### src/rtl/mem_arbiter_n_pkg.sv
// Shared types for the N-master memory arbiter: FSM states, response codes
// and the arbitration mode selector.
package mem_pkg;

  typedef enum logic [1:0] {
    ST_IDLE   = 2'd0,
    ST_GRANT  = 2'd1,
    ST_ACCESS = 2'd2,
    ST_RESP   = 2'd3
  } state_t;

  typedef enum logic {
    ARB_RR    = 1'b0,
    ARB_FIXED = 1'b1
  } arb_mode_t;

  localparam logic HRESP_OKAY = 1'b0;
  localparam logic HRESP_ERR  = 1'b1;

endpackage

### src/rtl/mem_arbiter_n_if.sv
// Bus bundles for the arbiter: the AHB-lite-style request side shared by all
// masters, and the single memory port with its ready handshake.
interface mem_ahb_if #(
  parameter int NUM_MASTERS = 2,
  parameter int ADDR_W      = 64,
  parameter int DATA_W      = 64
);
  logic [NUM_MASTERS-1:0]        HTRANS;
  logic [NUM_MASTERS*ADDR_W-1:0] HADDR;
  logic [NUM_MASTERS-1:0]        HWRITE;
  logic [NUM_MASTERS*DATA_W-1:0] HWDATA;
  logic [DATA_W-1:0]             HRDATA;
  logic [NUM_MASTERS-1:0]        HREADY;
  logic                          HRESP;
  logic [NUM_MASTERS-1:0]        stall;

  modport master (output HTRANS, HADDR, HWRITE, HWDATA,
                  input  HRDATA, HREADY, HRESP, stall);
  modport slave  (input  HTRANS, HADDR, HWRITE, HWDATA,
                  output HRDATA, HREADY, HRESP, stall);
endinterface

interface mem_apb_if #(
  parameter int ADDR_W = 64,
  parameter int DATA_W = 64
);
  logic              PSEL;
  logic [ADDR_W-1:0] PADDR;
  logic              PWRITE;
  logic [DATA_W-1:0] PWDATA;
  logic [DATA_W-1:0] PRDATA;
  logic              PREADY;

  modport master (output PSEL, PADDR, PWRITE, PWDATA,
                  input  PRDATA, PREADY);
  modport slave  (input  PSEL, PADDR, PWRITE, PWDATA,
                  output PRDATA, PREADY);
endinterface

### src/rtl/mem_arbiter_n_rr_arbiter.sv
// Combinational request picker: searches upward from the pointer (wrapping)
// in round-robin mode, or from index 0 in fixed-priority mode.
module rr_arbiter
  import mem_pkg::*;
#(
  parameter int NUM_MASTERS = 2,
  parameter int IDX_W       = $clog2(NUM_MASTERS)
) (
  input  logic [NUM_MASTERS-1:0] req,
  input  arb_mode_t              mode,
  input  logic [IDX_W-1:0]       ptr,
  output logic [NUM_MASTERS-1:0] grant,
  output logic [IDX_W-1:0]       idx
);

  logic found;
  int   start;
  int   cand;

  // First requester found from the start position wins; grant stays one-hot
  always_comb begin
    grant = '0;
    idx   = '0;
    found = 1'b0;
    cand  = 0;
    start = (mode == ARB_FIXED) ? 0 : int'(ptr);
    for (int i = 0; i < NUM_MASTERS; i++) begin
      cand = start + i;
      if (cand >= NUM_MASTERS) cand = cand - NUM_MASTERS;
      if (!found && req[cand]) begin
        found       = 1'b1;
        grant[cand] = 1'b1;
        idx         = IDX_W'(cand);
      end
    end
  end

endmodule

### src/rtl/mem_arbiter_n.sv
// N-master memory-port arbiter: one access at a time through
// IDLE -> GRANT -> ACCESS -> RESP, with per-master completion pulse,
// registered read data and a bus-timeout error response.
module mem_arbiter_n
  import mem_pkg::*;
#(
  parameter int NUM_MASTERS = 2,
  parameter int ADDR_W      = 64,
  parameter int DATA_W      = 64,
  parameter int ARB_MODE    = 0,
  parameter int TIMEOUT     = 255
) (
  input  logic     CLK,
  input  logic     reset_n,
  mem_ahb_if.slave ahb,
  mem_apb_if.master apb
);

  localparam int          IDX_W        = $clog2(NUM_MASTERS);
  localparam logic [31:0] TIMEOUT_LAST = (TIMEOUT > 0) ? 32'(TIMEOUT - 1) : 32'd0;

  state_t                 state, state_next;
  arb_mode_t              mode;
  logic [NUM_MASTERS-1:0] win_grant;
  logic [IDX_W-1:0]       win_idx;
  logic [IDX_W-1:0]       rr_ptr;
  logic [IDX_W-1:0]       id_q;
  logic [ADDR_W-1:0]      sel_addr, paddr_q;
  logic [DATA_W-1:0]      sel_wdata, pwdata_q, hrdata_q;
  logic                   sel_write, pwrite_q, hresp_q;
  logic [31:0]            tcount;
  logic                   take_req, finish_ok, finish_err;
  logic [NUM_MASTERS-1:0] hready;

  assign mode = (ARB_MODE == 1) ? ARB_FIXED : ARB_RR;

  rr_arbiter #(.NUM_MASTERS(NUM_MASTERS), .IDX_W(IDX_W)) u_arb (
    .req   (ahb.HTRANS),
    .mode  (mode),
    .ptr   (rr_ptr),
    .grant (win_grant),
    .idx   (win_idx)
  );

  // Route the winning master's request fields using the one-hot grant
  always_comb begin
    sel_addr  = '0;
    sel_wdata = '0;
    sel_write = 1'b0;
    for (int i = 0; i < NUM_MASTERS; i++) begin
      if (win_grant[i]) begin
        sel_addr  = ahb.HADDR[i*ADDR_W +: ADDR_W];
        sel_wdata = ahb.HWDATA[i*DATA_W +: DATA_W];
        sel_write = ahb.HWRITE[i];
      end
    end
  end

  // State register; reset aborts any access in flight without a completion
  always_ff @(posedge CLK or negedge reset_n) begin
    if (!reset_n) state <= ST_IDLE;
    else          state <= state_next;
  end

  // Next-state logic; PREADY only counts once the access phase is reached
  always_comb begin
    state_next = state;
    take_req   = 1'b0;
    finish_ok  = 1'b0;
    finish_err = 1'b0;
    case (state)
      ST_IDLE: begin
        if (|win_grant) begin
          take_req   = 1'b1;
          state_next = ST_GRANT;
        end
      end
      ST_GRANT: state_next = ST_ACCESS;
      ST_ACCESS: begin
        if (apb.PREADY) begin
          finish_ok  = 1'b1;
          state_next = ST_RESP;
        end else if (TIMEOUT != 0 && tcount == TIMEOUT_LAST) begin
          finish_err = 1'b1;
          state_next = ST_RESP;
        end
      end
      ST_RESP: state_next = ST_IDLE;
      default: state_next = ST_IDLE;
    endcase
  end

  // Latch the granted request, track access cycles and capture the response
  always_ff @(posedge CLK or negedge reset_n) begin
    if (!reset_n) begin
      id_q     <= '0;
      rr_ptr   <= '0;
      paddr_q  <= '0;
      pwrite_q <= 1'b0;
      pwdata_q <= '0;
      hrdata_q <= '0;
      hresp_q  <= HRESP_OKAY;
      tcount   <= '0;
    end else begin
      if (take_req) begin
        id_q     <= win_idx;
        paddr_q  <= sel_addr;
        pwrite_q <= sel_write;
        pwdata_q <= sel_wdata;
        rr_ptr   <= (win_idx == IDX_W'(NUM_MASTERS - 1)) ? '0 : win_idx + IDX_W'(1);
      end
      if (state == ST_GRANT) tcount <= '0;
      else if (state == ST_ACCESS && !finish_ok && !finish_err) tcount <= tcount + 32'd1;
      if (finish_ok) begin
        hresp_q <= HRESP_OKAY;
        if (!pwrite_q) hrdata_q <= apb.PRDATA;
      end
      if (finish_err) hresp_q <= HRESP_ERR;
    end
  end

  assign hready     = (state == ST_RESP) ? (NUM_MASTERS'(1) << id_q) : '0;
  assign ahb.HREADY = hready;
  assign ahb.HRDATA = hrdata_q;
  assign ahb.HRESP  = hresp_q;
  assign ahb.stall  = ahb.HTRANS & ~hready;
  assign apb.PSEL   = (state == ST_GRANT) || (state == ST_ACCESS);
  assign apb.PADDR  = paddr_q;
  assign apb.PWRITE = pwrite_q;
  assign apb.PWDATA = pwdata_q;

endmodule

### src/flat_wrapper.sv
// flat-port wrapper written by rule: the top's interface ports become plain ports
module mem_arbiter_n_flat import mem_pkg::*;
#(
  parameter int NUM_MASTERS = 2,
  parameter int ADDR_W      = 64,
  parameter int DATA_W      = 64,
  parameter int ARB_MODE    = 0,
  parameter int TIMEOUT     = 255
)
  (CLK, reset_n, ahb_HTRANS, ahb_HADDR, ahb_HWRITE, ahb_HWDATA, ahb_HRDATA, ahb_HREADY, ahb_HRESP, ahb_stall, apb_PSEL, apb_PADDR, apb_PWRITE, apb_PWDATA, apb_PRDATA, apb_PREADY);
  mem_ahb_if #(.NUM_MASTERS(NUM_MASTERS), .ADDR_W(ADDR_W), .DATA_W(DATA_W)) ahb_i ();
  mem_apb_if #(.ADDR_W(ADDR_W), .DATA_W(DATA_W)) apb_i ();
  input  logic CLK;
  input  logic reset_n;
  input wire logic [$bits(ahb_i.HTRANS)-1:0] ahb_HTRANS;
  input wire logic [$bits(ahb_i.HADDR)-1:0] ahb_HADDR;
  input wire logic [$bits(ahb_i.HWRITE)-1:0] ahb_HWRITE;
  input wire logic [$bits(ahb_i.HWDATA)-1:0] ahb_HWDATA;
  output wire logic [$bits(ahb_i.HRDATA)-1:0] ahb_HRDATA;
  output wire logic [$bits(ahb_i.HREADY)-1:0] ahb_HREADY;
  output wire logic [$bits(ahb_i.HRESP)-1:0] ahb_HRESP;
  output wire logic [$bits(ahb_i.stall)-1:0] ahb_stall;
  output wire logic [$bits(apb_i.PSEL)-1:0] apb_PSEL;
  output wire logic [$bits(apb_i.PADDR)-1:0] apb_PADDR;
  output wire logic [$bits(apb_i.PWRITE)-1:0] apb_PWRITE;
  output wire logic [$bits(apb_i.PWDATA)-1:0] apb_PWDATA;
  input wire logic [$bits(apb_i.PRDATA)-1:0] apb_PRDATA;
  input wire logic [$bits(apb_i.PREADY)-1:0] apb_PREADY;
  assign ahb_i.HTRANS = ahb_HTRANS;
  assign ahb_i.HADDR = ahb_HADDR;
  assign ahb_i.HWRITE = ahb_HWRITE;
  assign ahb_i.HWDATA = ahb_HWDATA;
  assign ahb_HRDATA = ahb_i.HRDATA;
  assign ahb_HREADY = ahb_i.HREADY;
  assign ahb_HRESP = ahb_i.HRESP;
  assign ahb_stall = ahb_i.stall;
  assign apb_PSEL = apb_i.PSEL;
  assign apb_PADDR = apb_i.PADDR;
  assign apb_PWRITE = apb_i.PWRITE;
  assign apb_PWDATA = apb_i.PWDATA;
  assign apb_i.PRDATA = apb_PRDATA;
  assign apb_i.PREADY = apb_PREADY;
  mem_arbiter_n #(.NUM_MASTERS(NUM_MASTERS), .ADDR_W(ADDR_W), .DATA_W(DATA_W), .ARB_MODE(ARB_MODE), .TIMEOUT(TIMEOUT)) u_core (.CLK(CLK), .reset_n(reset_n), .ahb(ahb_i), .apb(apb_i));
endmodule
### config.mk
export PLATFORM = asap7
export DESIGN_NAME = mem_arbiter_n_flat
export DESIGN_NICKNAME = d
export VERILOG_FILES = /design/src/rtl/mem_arbiter_n_pkg.sv /design/src/rtl/mem_arbiter_n_if.sv /design/src/rtl/mem_arbiter_n_rr_arbiter.sv /design/src/rtl/mem_arbiter_n.sv /design/src/flat_wrapper.sv
export SDC_FILE = /design/constraint.sdc
export NUM_CORES = 1
export LEC_CHECK = 0
export ABC_CLOCK_PERIOD_IN_PS = 585
export BUFFER_PORTS_ARGS = -buffer_cell BUFx2_ASAP7_75t_R
export CORE_ASPECT_RATIO = 0.75
export CORE_MARGIN = 2
export CORE_UTILIZATION = 55
export CORNER = TC
export CTS_CLUSTER_SIZE = 10
export DETAILED_ROUTE_END_ITERATION = 16
export PLACE_DENSITY = 0.88
export SYNTH_ARGS = -nofsm -noshare
export SYNTH_HDL_FRONTEND = slang
export SYNTH_SLANG_ARGS = --single-unit
### constraint.sdc
# times in ps, capacitances in fF
create_clock -name CLK -period 585 [get_ports CLK]
set_input_delay 87.75 -clock CLK [delete_from_list [all_inputs] [get_ports CLK]]
set_output_delay 87.75 -clock CLK [all_outputs]
set_load 1 [all_outputs]
; Word-level counts from Yosys, hierarchy flattened
; Index checks and enable logic that the tools add are counted.
[classes]
n_bitwise = 4
order_cmp = 6
n_reduce_logical = 15
shift = 1
mux = 40
eq_ne = 6
n_addsub = 5
[op_table]
columns = op, n
row1 = 2-to-1 mux 64 bit, 4
row2 = 2-to-1 mux 32 bit, 4
row3 = greater-or-equal comparator 32 x 1 -> 1 bit (second input constant), 2
row4 = < comparator 32 x 3 -> 1 bit (second input constant), 2
row5 = adder 32 x 1 -> 32 bit (second input constant), 1
row6 = == test 32 x 8 -> 1 bit (second input constant), 1
row7 = 2-to-1 mux 1 bit, 23
row8 = 2-to-1 mux 2 bit, 6
row9 = case mux 2 bit (4 select lines), 1
row10 = logical AND 1 bit, 5
row11 = == test 2 bit (second input constant), 2
row12 = AND reduction 2 bit, 2
row13 = nonzero test 2 bit, 2
row14 = logical NOT 1 bit, 3
row15 = != test 3 x 2 -> 1 bit (second input constant), 1
row16 = subtractor 1 x 2 -> 3 bit (second input constant), 1
row17 = subtractor 2 x 2 -> 3 bit (second input constant), 1
row18 = adder 1 x 1 -> 2 bit (second input constant), 1
row19 = AND 2 bit, 1
row20 = demux 1 bit (select 1 bit), 2
row21 = == test 2 x 1 -> 1 bit (second input constant), 1
row22 = greater-or-equal comparator 1 x 2 -> 1 bit (second input constant), 1
row23 = greater-or-equal comparator 2 bit (second input constant), 1
row24 = logical NOT 2 bit, 1
row25 = 8 further kinds, 8
[word_totals]
output_inout_bits = 199
elab_cells = 86
ff_bits = 230

; Logic depth before layout (Yosys ltp)
; Gate-level depths: netlist of run 1.
[depth]
depth_word = 12
ltp_mapped = 8
mapped_depth_nobuf = 6

; Hierarchy
; A second synthesis of run 1 with hierarchy kept.
[hier_totals]
hier_cells = 1097
hier_area_um2 = 165.775
[modules_own_cells]
columns = mod, seq_area_each_um2, area_each_um2, instances, cells_each
row1 = mem_arbiter_n, 87.188, 165.162, 1, 1090
row2 = rr_arbiter, 0.000, 0.612, 1, 7

; Worst setup path after synthesis of run 1
; OpenSTA, ideal clock, no wires.
[synth_timing]
path_type = reg-to-reg
startpoint = reg u_core.tcount[0]
endpoint = reg u_core.tcount[31]
required_time_ps = 566.2
period_less_slack_ps = 336.2
arrival_time_ps = 317.4
slack_ps = 248.8
path_stages_with_launch = 7
cell_sequence = DFFASRHQNx1 -> OR4x1 -> OR5x1 -> OR3x1 -> OR3x1 -> XOR2x2 -> AND2x2
[synth_via]
elab_chain_cells = 7
elab_cells_between_ends = 10
cone_classes = add/sub (1) / eq/ne (1) / mux (5) / reduce/logical (3)
[synth_rtl]
columns = item, line
row1 = start: declaration, mem_arbiter_n.sv:31  ; logic [31:0] tcount;
row2 = start signal: assignment, mem_arbiter_n.sv:113  ; else if (state == ST_ACCESS && !finish_ok && !finish_err) tcount <= tcount + 32'd1;
row3 = branches (longest 7 deep; another with adder 32 x 1 -> 32 bit), --
; Several ways; the timed one is not identified. The select of a mux whose other input is x is not followed.
; A chain may end at the register's enable or synchronous reset.

; Final worst setup path of run 1
[layout_timing]
startpoint = reg u_core.state[0]
endpoint = out apb_PSEL
[layout_via]
elab_chain_cells = 2
elab_cells_between_ends = 3
cone_classes = eq/ne (2) / reduce/logical (1)
[layout_rtl]
columns = item, line
row1 = start: declaration, mem_arbiter_n.sv:22  ; state_t state, state_next;
row2 = start signal: assignment, mem_arbiter_n.sv:62  ; else state <= state_next;
row3 = == test 2 x 1 -> 1 bit / == test 2 bit (equally long branches), mem_arbiter_n.sv:127  ; assign apb.PSEL = (state == ST_GRANT) || (state == ST_ACCESS);
row4 = logical OR 1 bit *, mem_arbiter_n.sv:127
row5 = end: declaration, flat_wrapper.sv:23  ; output wire logic [$bits(apb_i.PSEL)-1:0] apb_PSEL;
; Every way passes the cells marked *; elsewhere a longest branch is shown, timed or not.

==> key figures, run 1 <==
Yosys
  – Synth unique cells: 24
  – Simple logic cell fraction of the synthesized area: 15.7%
  – Mapped Cells: 1,312
  – Adder-cell share of the synthesized area: 0%
  – Syn Area/Cell: between 0.1 and 0.15 µm²
  – Yosys top cell by area: DFFASRHQNx1
  – Area contributors post-synth: DFFASRHQNx1 50%, OA211x2 9.1%, AOI21x1 8.7%
  – Yosys top cell area share: 49.8%
  – #FFs+latches synth: between 200 and 250
  – Mapped Area: ~180 µm²
  – Sequential share of the synthesized area: 49.8%
  – Xor/xnor share of the synthesized area: less than 1%
  – Ys Warns: 1
  – Largest family of logic cells by synthesized area: compound AO/OA/AOI/OAI gates
  – Compound-gate portion of the synthesized area: roughly 22%

Finish
  – # diodes: 0
  – Area Growth Syn to Fin: 30.4%
  – Area occupied by multi-input gates: ~67 µm²
  – Share of layout cells above drive strength 1: a little over a third
  – Finished Layout Cells: 2,148
  – Storage element area: just under 90 µm²
  – Finished Cell Area: ~230 µm²
  – Fill count: ~1,500
  – Nets: ~2,400

Power and ir drop
  – P_int: 1.41 mW
  – Cell Pwr Density: between 9000 and 10,000 mW/mm²
  – Leakage power: roughly 150 nW
  – Clk pwr share: 14.4%
  – NetSw: 0.834 mW
  – Overall Power: between 2 and 2.5 mW
  – Max IR drop VDD: around 4.3 mV
  – Seq pwr share: about two fifths
  – Combinational power share: about 44%
  – Switching Share: 37.1%

Timing
  – Period utilisation layout: approximately 77%
  – Unrepaired setup endpoints after global routing: no
  – Final Setup Violations: 0
  – Hold Violations, Final: 0
  – Final Skew: between 7 and 8 ps
  – Rel. slew slack: 28.6%
  – Setup TNS Final: 0 ps
  – Setup WS post-layout: between 100 and 150 ps
  – Max frequency: around 2.2 GHz
  – Slew @ Worst Pin: ~230 ps
  – Final Max Slew Viols: 0
  – Crit path time final: around 450 ps

Worst setup path
  – Setup Crit Path Kind: register to output port
  – R2R Setup Slk: about 220 ps
  – Req. time, crit path: about 500 ps
  – CP peak stage delay: approximately 100 ps
  – Worst EP arrival: about 370 ps
  – Crit path cell chain: INVx2, NAND2x1, NAND2x1, BUFx2
  – Cell mode on critical path: NAND2x1
  – CP startpoint kind: register
  – Setup crit end kind: output port
  – Critical path peak fanout: 32
  – Slowest CP cell: NAND2x1

Floorplanning
  – Die H: 19.5 µm
  – Row count: 56
  – Die ar.: approximately 480 µm²
  – Starting Density: a little under three fifths
  – I/O pin count: about 530
  – CORE AREA: 310 µm²
  – Die W: 24.6 µm

Placement
  – Inst Count DP: 2,114
  – Quantity of I/O buffers inserted on ports: 525
  – Gpl congestion: roughly 0.63
  – Pre-CTS setup slack: 228 ps
  – HPWL Detailed: about 4300 µm
  – Area post-placement: 223 µm²

Global route
  – Vias in the first global route: between 10,000 and 15,000
  – First-pass GRT wire length: 7690 µm
  – Pin count of the biggest net entering global routing: between 100 and 150
  – Grt total ovfl: 0
  – Total track usage: around 13%

Drt
  – Vias/cell: between 6 and 7
  – Average routed wire per standard cell: around 2.4 µm
  – M3 routed WL: roughly 2000 µm
  – Antenna-violating nets left: 0
  – Drt total wl: about 5300 µm
  – Detailed Routing Iterations Pass 1: 4
  – Drt drc: 0
  – Starting DRC count in detailed routing: roughly 460
  – DR vias: around 14,000
  – Routed wl M4: ~1200 µm
  – DRT M2 WL: roughly 1500 µm

CTS
  – Clock sink count: 230
  – Num CTS Buffers: 27
  – Root Driver: BUFx4
  – Clk slew on worst S/H paths: roughly 16 ps
  – H-tree levels: 1
  – Resize count post-CTS: 0
  – Worst skew pair latency: about 100 ps
  – CTS tree: built
  – Clk buf depth: 3
  – Total setup buffers inserted after CTS: 0
  – Hold Buf Count CTS: 0

Flow run
  – Max capacitance violation total: 0

Outcome
  – Status: finished, final reports clean

Worst hold path
  – Worst Hold Class: input port to register
==> cells in the mapped netlist, drive strengths merged <==
| cell type | n |
|---|---|
| OA211 | 136 |
| AND3 | 19 |
| XOR2 | 7 |
| NOR2 | 70 |
| NAND3 | 2 |
| OR4 | 12 |
| INV | 339 |
| OR3 | 23 |
| OA21 | 3 |
| NOR3 | 1 |
| OR2 | 15 |
| NAND2 | 150 |
| OAI21 | 7 |
| AND4 | 6 |
| AOI21 | 131 |
| OR5 | 2 |
| AND2 | 9 |
| BUF | 77 |
| AO21 | 71 |
| DFFASRHQN | 230 |
| AOI221 | 1 |
| TIEHI | 1 |
==> worst paths after layout <==
kind,start,endpoint,cells after the start
setup reg to reg,u_core.tcount[0],u_core.tcount[19],6
max in group asynchronous,reset_n,u_core.apb.PADDR[2],3
min in group asynchronous,reset_n,u_core.ahb.HRDATA[56],2
hold / removal,apb_PRDATA[24],u_core.ahb.HRDATA[24],2
hold reg to reg,u_core.apb.PWDATA[4],u_core.apb.PWDATA[4],1
setup / recovery,u_core.state[0],apb_PSEL,4
==> state kept, by name, indices dropped and copies added (netlist names) <==
name	cells
u_core.ahb.HRDATA	64
u_core.ahb.HRESP	1
u_core.apb.PADDR	64
u_core.apb.PWDATA	64
u_core.apb.PWRITE	1
u_core.id_q	1
u_core.rr_ptr	1
u_core.state	2
u_core.tcount	32
==> final cells by class <==
cell class / instances / share of cell area (%)
inverter: 339 / 6.50
tie: 230 / 4.41
sequential: 230 / 38.2
tap: 112 / 1.43
clock buffer: 33 / 2.31
multi-input combinational: 665 / 29.5
timing repair buffer: 539 / 17.7
==> power by group through the flow <==
stage | Combinational (mW) | Clock [mW] | Sequential (mW)
after global routing | 1.05 | 0.341 | 0.935
after global placement | 0.987 | 0 | 0.927
after floorplan | 0.656 | 0 | 0.904
after detailed placement | 1.00 | 0 | 0.931
final | 0.997 | 0.324 | 0.924
after CTS | 1.00 | 0.326 | 0.923
==> per-layer routing <==
metal / global-route usage, % / vias up / share of wire, %
M1: - / 5305 / -
M2: 24.8 / 7274 / 28
M7: 0 / - / 0
M5: 7.73 / 8 / 11
M4: 10.8 / 380 / 22
M6: 0.350 / 0 / 0.29
M3: 20.4 / 1409 / 39
==> through the flow <==
stage                     util (%)  hold WS [ps]
after floorplan                  -          54.7
after global placement        71.9          57.7
after detailed placement      71.9          57.8
after CTS                     73.6          3.18
after global routing          73.6          2.76
final                         73.6          11.3
==> cells in the final DEF, fill, tap and decap left out, drive strengths merged <==
master / synthesis / final
NOR2: 70 / 70
AOI21: 131 / 131
XOR2: 7 / 7
AO21: 71 / 71
OR5: 2 / 2
NOR3: 1 / 1
DFFASRHQN: 230 / 230
OR2: 15 / 15
AND4: 6 / 6
OAI21: 7 / 7
INV: 339 / 339
OA21: 3 / 3
AND2: 9 / 9
NAND2: 150 / 150
OR3: 23 / 23
AND3: 19 / 19
BUF: 77 / 572
TIEHI: 1 / 230
AOI221: 1 / 1
NAND3: 2 / 2
OA211: 136 / 136
OR4: 12 / 12
==> cells by family after synthesis <==
kind of cell | Yosys count
DFF | 230
other | 1
buffers and inverters | 416
AOI/OAI and AO/OA | 349
and+or+nand+nor | 309
xor gates and xnor gates | 7
==> critical path: cells and delay by family (launching register included) <==
kind / cells / cell delay [ps]
buffers and inverters: 2 / 56
flip-flops: 1 / 87
AND/OR/NAND/NOR: 2 / 123
No activity file was read; power rests on OpenSTA's default activity.
==> inputs of run 2 (changes only) <==
Settings changed: ABC_CLOCK_PERIOD_IN_PS 585 to 375, CORE_UTILIZATION 55 to 46, PLACE_DENSITY 0.88 to 0.79.
Clock period 585 ps to 375 ps, I/O delays scaled along.
==> run 2 against run 1 <==
Net effect:
- wire length up 6.5%
- global-route usage decreased by 1.1 points
- clock skew increased by 1.5 ps
- via count rose by 5.9%
- sequential cell count did not move
- die area increased by 16%
- hold slack lost 8.4 ps
- largest power group unchanged
- setup slack got worse by 110 ps
==> key figures, run 2 (same netlist as run 1, synthesis figures left out) <==
Drt
  – Vias/cell: ~6.6
  – Drt drc: 0
  – DR vias: between 15,000 and 20,000
  – Drt total wl: ~5600 µm
  – Average routed wire per standard cell: ~2.4 µm
  – Detailed Routing Iterations Pass 1: 4
  – Antenna-violating nets left: 0
  – Starting DRC count in detailed routing: 427

CTS
  – Num CTS Buffers: 26
  – Root Driver: BUFx8
  – CTS tree: built
  – Clk slew on worst S/H paths: roughly 12 ps
  – Clk buf depth: 3
  – Clock sink count: 230
  – Worst skew pair latency: just over 90 ps
  – H-tree levels: 1

Worst setup path
  – Worst R2R Start: u_core.tcount[0]
  – Reg2reg path depth: 6
  – Crit path cell chain: OR4x1, OR5x1, OR3x1, OR3x1, XOR2x2, AND2x2
  – Req. time, crit path: approximately 440 ps
  – Worst R2R End: u_core.tcount[24]
  – Critical path peak fanout: 5
  – R2R Setup Slk: between 15 and 20 ps
  – Worst EP arrival: about 430 ps
  – Slowest CP cell: DFFASRHQNx1
  – Setup Crit Path Kind: register to register
  – Cell mode on critical path: OR3x1
  – CP peak stage delay: around 74 ps
  – Setup crit end kind: register
  – CP startpoint kind: register

Placement
  – Quantity of I/O buffers inserted on ports: 525
  – Pre-CTS setup slack: around 28 ps
  – HPWL Detailed: between 4000 and 5000 µm
  – Gpl congestion: 0.605
  – Inst Count DP: between 2,000 and 2,500
  – Area post-placement: 226 µm²

Global route
  – Total track usage: a little under an eighth
  – Vias in the first global route: 14,236
  – Grt total ovfl: 0
  – First-pass GRT wire length: a little over 8000 µm
  – Pin count of the biggest net entering global routing: 75

Outcome
  – Status: finished, final reports clean

Finish
  – Area Growth Syn to Fin: 39.3%
  – Share of layout cells above drive strength 1: 40.9%
  – Fill count: between 1,500 and 2,000
  – Commonest non-fill, non-tap cells in the layout: 657 x BUFx2, 338 x INVx1, 230 x DFFASRHQNx1, 230 x TIEHIx1, 150 x NAND2x1
  – Finished Cell Area: around 240 µm²
  – # diodes: 0
  – Nets: 2,516
  – Most common cell after layout, fill and taps aside: BUFx2
  – Core Util, Final: between 60% and 70%
  – Finished Layout Cells: around 2,300

Worst hold path
  – Hold path cells: 4
  – Worst Hold Class: input port to register
  – HP Start: ahb_HWDATA[117]
  – Worst Hold Path EP: u_core.apb.PWDATA[53]

Power and ir drop
  – Leakage power: between 150 and 200 nW
  – Cell Pwr Density: 15,700 mW/mm²
  – Overall Power: around 3.8 mW
  – Max IR drop VDD: about 6.2 mV

Timing
  – Slew @ Worst Pin: around 220 ps
  – Rel. slew slack: 30.2%
  – Period utilisation layout: between 90% and 100%
  – Final Setup Violations: 0
  – Setup WS post-layout: approximately 18 ps
  – Setup TNS Final: 0 ps
  – Hold Violations, Final: 0
  – Worst Hold Slack: 2.89 ps
  – Max frequency: around 2.8 GHz
  – Final Max Slew Viols: 0
  – Final Skew: 8.68 ps
  – Crit path time final: 357 ps
  – Unrepaired setup endpoints after global routing: no

Floorplanning
  – Die W: between 20 and 30 µm
  – Die ar.: ~550 µm²
  – Starting Density: 47.3%
  – I/O pin count: about 530
  – Die H: about 21 µm
  – CORE AREA: between 300 and 400 µm²
  – Row count: between 60 and 70

Flow run
  – Max capacitance violation total: 0
[run 2: report_power, final]
part           switching [mW]  leakage (nW)  internal [mW]
combinational           0.838           120          0.795
sequential              0.260          40.6           1.18
clock                   0.281          13.0          0.461
[run 2: worst max-delay path: cells and delay by family (launching register included)]
| family | cells | cell delay (ps) |
|---|---|---|
| DFF | 1 | 74 |
| xor gates and xnor gates | 1 | 38 |
| and+or+nand+nor | 5 | 221 |
[run 2: layer usage]
| metal | share of wire [%] | GRT usage [%] | vias to the layer above | wire length, µm |
|---|---|---|---|---|
| M3 | 42 | 20.1 | 1459 | 2330 |
| M4 | 20 | 9.13 | 378 | 1120 |
| M7 | 0 | 0 | - | 0 |
| M6 | 0.054 | 0 | 0 | 3 |
| M1 | - | - | 5614 | - |
| M2 | 29 | 23.0 | 7771 | 1640 |
| M5 | 9.1 | 5.62 | 8 | 507 |
[run 2: layout make-up]
class                           instances  area [µm²]  share of cell area, %
Sequential cell                       230        87.2                   35.8
Multi-Input combinational cell        665        67.4                   27.6
Timing Repair Buffer                  697        52.6                   21.6
Inverter                              339        14.8                   6.09
Tie cell                              230        10.1                   4.13
Clock buffer                           27        8.22                   3.37
Tap cell                              122        3.56                   1.46
[run 2: worst max-delay path by stage]
stage,cells past startpoint,from,to
global placement,6,u_core.tcount[0],u_core.tcount[31]
detailed placement,6,u_core.tcount[1],u_core.tcount[31]
floorplan,6,u_core.tcount[0],u_core.tcount[31]
CTS,6,u_core.tcount[1],u_core.tcount[24]
global route,6,u_core.tcount[1],u_core.tcount[24]
finish,6,u_core.tcount[0],u_core.tcount[24]
[run 2: repair_timing]
action	CTS	global route
hold buffers	119	14
resized for setup	0	0
hold endpoints to repair	163	14
setup buffers	0	0
==> inputs of run 3 (changes only) <==
--- a/config.mk
+++ b/config.mk
@@ -6,5 +6,4 @@
 export NUM_CORES = 1
 export LEC_CHECK = 0
-export ABC_CLOCK_PERIOD_IN_PS = 375
 export BUFFER_PORTS_ARGS = -buffer_cell BUFx2_ASAP7_75t_R
 export CORE_ASPECT_RATIO = 0.75
@@ -14,5 +13,5 @@
 export CTS_CLUSTER_SIZE = 10
 export DETAILED_ROUTE_END_ITERATION = 16
-export PLACE_DENSITY = 0.79
+export PLACE_DENSITY = 0.83
 export SYNTH_ARGS = -nofsm -noshare
 export SYNTH_HDL_FRONTEND = slang
==> constraint.sdc (replaced) <==
# times in ps, capacitances in fF
create_clock -name CLK -period 375 [get_ports CLK]
set_input_delay 18.75 -clock CLK [delete_from_list [all_inputs] [get_ports CLK]]
set_output_delay 18.75 -clock CLK [all_outputs]
set_load 1 [all_outputs]
==> run 3 against run 2 <==
Net effect:
- core utilization is 14 points higher
- sequential cell count stayed put
- via count is 37% higher
- sequential share of layout area is 6.4 points lower
- hold slack worse by 1.2 ps
- cell area is 22% higher
- clock skew is 1.7 ps higher
==> key figures, run 3 (same netlist as run 1, synthesis figures left out) <==
Timing
  – Slew @ Worst Pin: about 220 ps
  – Max frequency: 2.68 GHz
  – Hold Violations, Final: 0
  – Final Skew: around 10 ps
  – Setup TNS Final: 0 ps
  – Period utilisation layout: between 90% and 100%
  – Final Setup Violations: 0
  – Rel. slew slack: between 30 and 40%
  – Final Max Slew Viols: 0
  – Crit path time final: ~370 ps

Drt
  – Drt drc: 0
  – M3 routed WL: ~3800 µm
  – Drt total wl: 8110 µm
  – Routed wl M4: 1530 µm
  – Starting DRC count in detailed routing: between 500 and 600
  – Detailed Routing Iterations Pass 1: 5
  – DR vias: between 20,000 and 25,000
  – Vias/cell: ~6.8
  – Average routed wire per standard cell: roughly 2.7 µm
  – Antenna-violating nets left: 0
  – DRT M2 WL: between 1500 and 2000 µm

Finish
  – Fill count: about 1,100
  – Commonest non-fill, non-tap cells in the layout: 1,385 x BUFx2, 338 x INVx1, 230 x DFFASRHQNx1, 230 x TIEHIx1, 150 x NAND2x1
  – Finished Cell Area: 297 µm²
  – # diodes: 0
  – Area Growth Syn to Fin: 69.7%
  – Most common cell after layout, fill and taps aside: BUFx2
  – Share of layout cells above drive strength 1: a little under three fifths
  – Finished Layout Cells: roughly 3,000
  – Nets: around 3,200

Worst setup path
  – Req. time, crit path: approximately 450 ps
  – CP startpoint kind: register
  – Critical path peak fanout: between 70 and 80
  – Setup crit end kind: register
  – Setup Crit Path Kind: register to register
  – Worst EP arrival: ~450 ps

Flow run
  – Max capacitance violation total: 0

CTS
  – Worst skew pair latency: approximately 94 ps
  – Clk slew on worst S/H paths: roughly 12 ps
  – Num CTS Buffers: 26
  – CTS tree: built
  – Root Driver: BUFx8
  – Clock sink count: 230
  – Clk buf depth: 3
  – H-tree levels: 1

Global route
  – Vias in the first global route: around 17,000
  – Pin count of the biggest net entering global routing: 72
  – Grt total ovfl: 0
  – Total track usage: between 10% and 20%
  – First-pass GRT wire length: between 9000 and 10,000 µm

Floorplanning
  – Die ar.: 554 µm²
  – I/O pin count: 526
  – Die W: roughly 27 µm
  – Starting Density: 47.3%
  – Row count: 61
  – CORE AREA: approximately 370 µm²
  – Die H: approximately 21 µm

Outcome
  – Status: finished, final reports clean

Power and ir drop
  – Max IR drop VDD: 6.84 mV
  – Overall Power: 4.62 mW
  – Cell Pwr Density: 15,500 mW/mm²
  – Leakage power: roughly 230 nW

Placement
  – Quantity of I/O buffers inserted on ports: ~530
  – Inst Count DP: approximately 2,200
  – Area post-placement: about 230 µm²
  – Gpl congestion: 0.592
  – HPWL Detailed: about 4300 µm

Worst hold path
  – Worst Hold Class: input port to register
==> run 3: cell count changes in the layout (fill, tap and decap cells not counted), sizes merged <==
cell	before	now
BUF	724	1453
==> run 3: layout make-up <==
| cell class | instances | area (µm²) | share of cell area (%) |
|---|---|---|---|
| flip-flops and latches | 230 | 87.2 | 29.4 |
| clock buffers | 27 | 8.22 | 2.77 |
| inverters | 339 | 14.8 | 5.00 |
| well taps | 122 | 3.56 | 1.20 |
| repair buffers | 1426 | 106 | 35.6 |
| tie cells | 230 | 10.1 | 3.39 |
| multi-input cells | 665 | 67.4 | 22.7 |
==> run 3: worst max-delay path, cell delays in order, from the launching register on <==
cell and delay (ps):
DFFASRHQNx1 90, AND3x1 32, BUFx3 44, OA211x2 84, BUFx2 25, AOI21x1 14
BUFx2 27
==> run 3: timing repair <==
item                                   4_1_cts  5_1_grt
setup buffers                                0        0
hold buffers                               439      423
endpoints found under the hold margin      258      136
==> run 3: worst paths after layout <==
| check | start | to | slack (ps) | depth (start not counted) |
|---|---|---|---|---|
| setup / recovery | u_core.state[1] | u_core.apb.PADDR[0] | 1 | 6 |
| hold / removal | ahb_HADDR[6] | u_core.apb.PADDR[6] | 2 | 6 |
| setup reg to reg | u_core.state[1] | u_core.apb.PADDR[0] | 1 | 6 |
| hold reg to reg | u_core.rr_ptr | u_core.rr_ptr | 57 | 1 |
| max in group asynchronous | reset_n | u_core.ahb.HRDATA[29] | 291 | 6 |
| min in group asynchronous | reset_n | u_core.ahb.HRDATA[0] | 15 | 6 |
==> run 3: per-stage QoR <==
step	hold slack (ps)	setup WS (ps)	util (%)
floorplan	-2.41	38.8	-
global placement	32.5	35.4	61.1
detailed placement	32.0	32.9	61.1
CTS	-36.2	24.1	72.0
global route	-0.596	-2.76	80.3
finish	1.65	1.41	80.3
==> run 3: per-layer routing <==
| metal | part of all wire, % | track usage, % |
|---|---|---|
| M6 | 0 | 0 |
| M2 | 25 | 25.4 |
| M5 | 9.2 | 6.34 |
| M4 | 19 | 8.65 |
| M7 | 0.037 | 0 |
| M3 | 47 | 26.3 |
==> run 3: power breakdown <==
| part | switching [mW] | internal (mW) | leakage, nW |
|---|---|---|---|
| Sequential | 0.299 | 1.18 | 40.6 |
| Clock | 0.293 | 0.462 | 13.0 |
| Combinational | 1.12 | 1.26 | 175 |
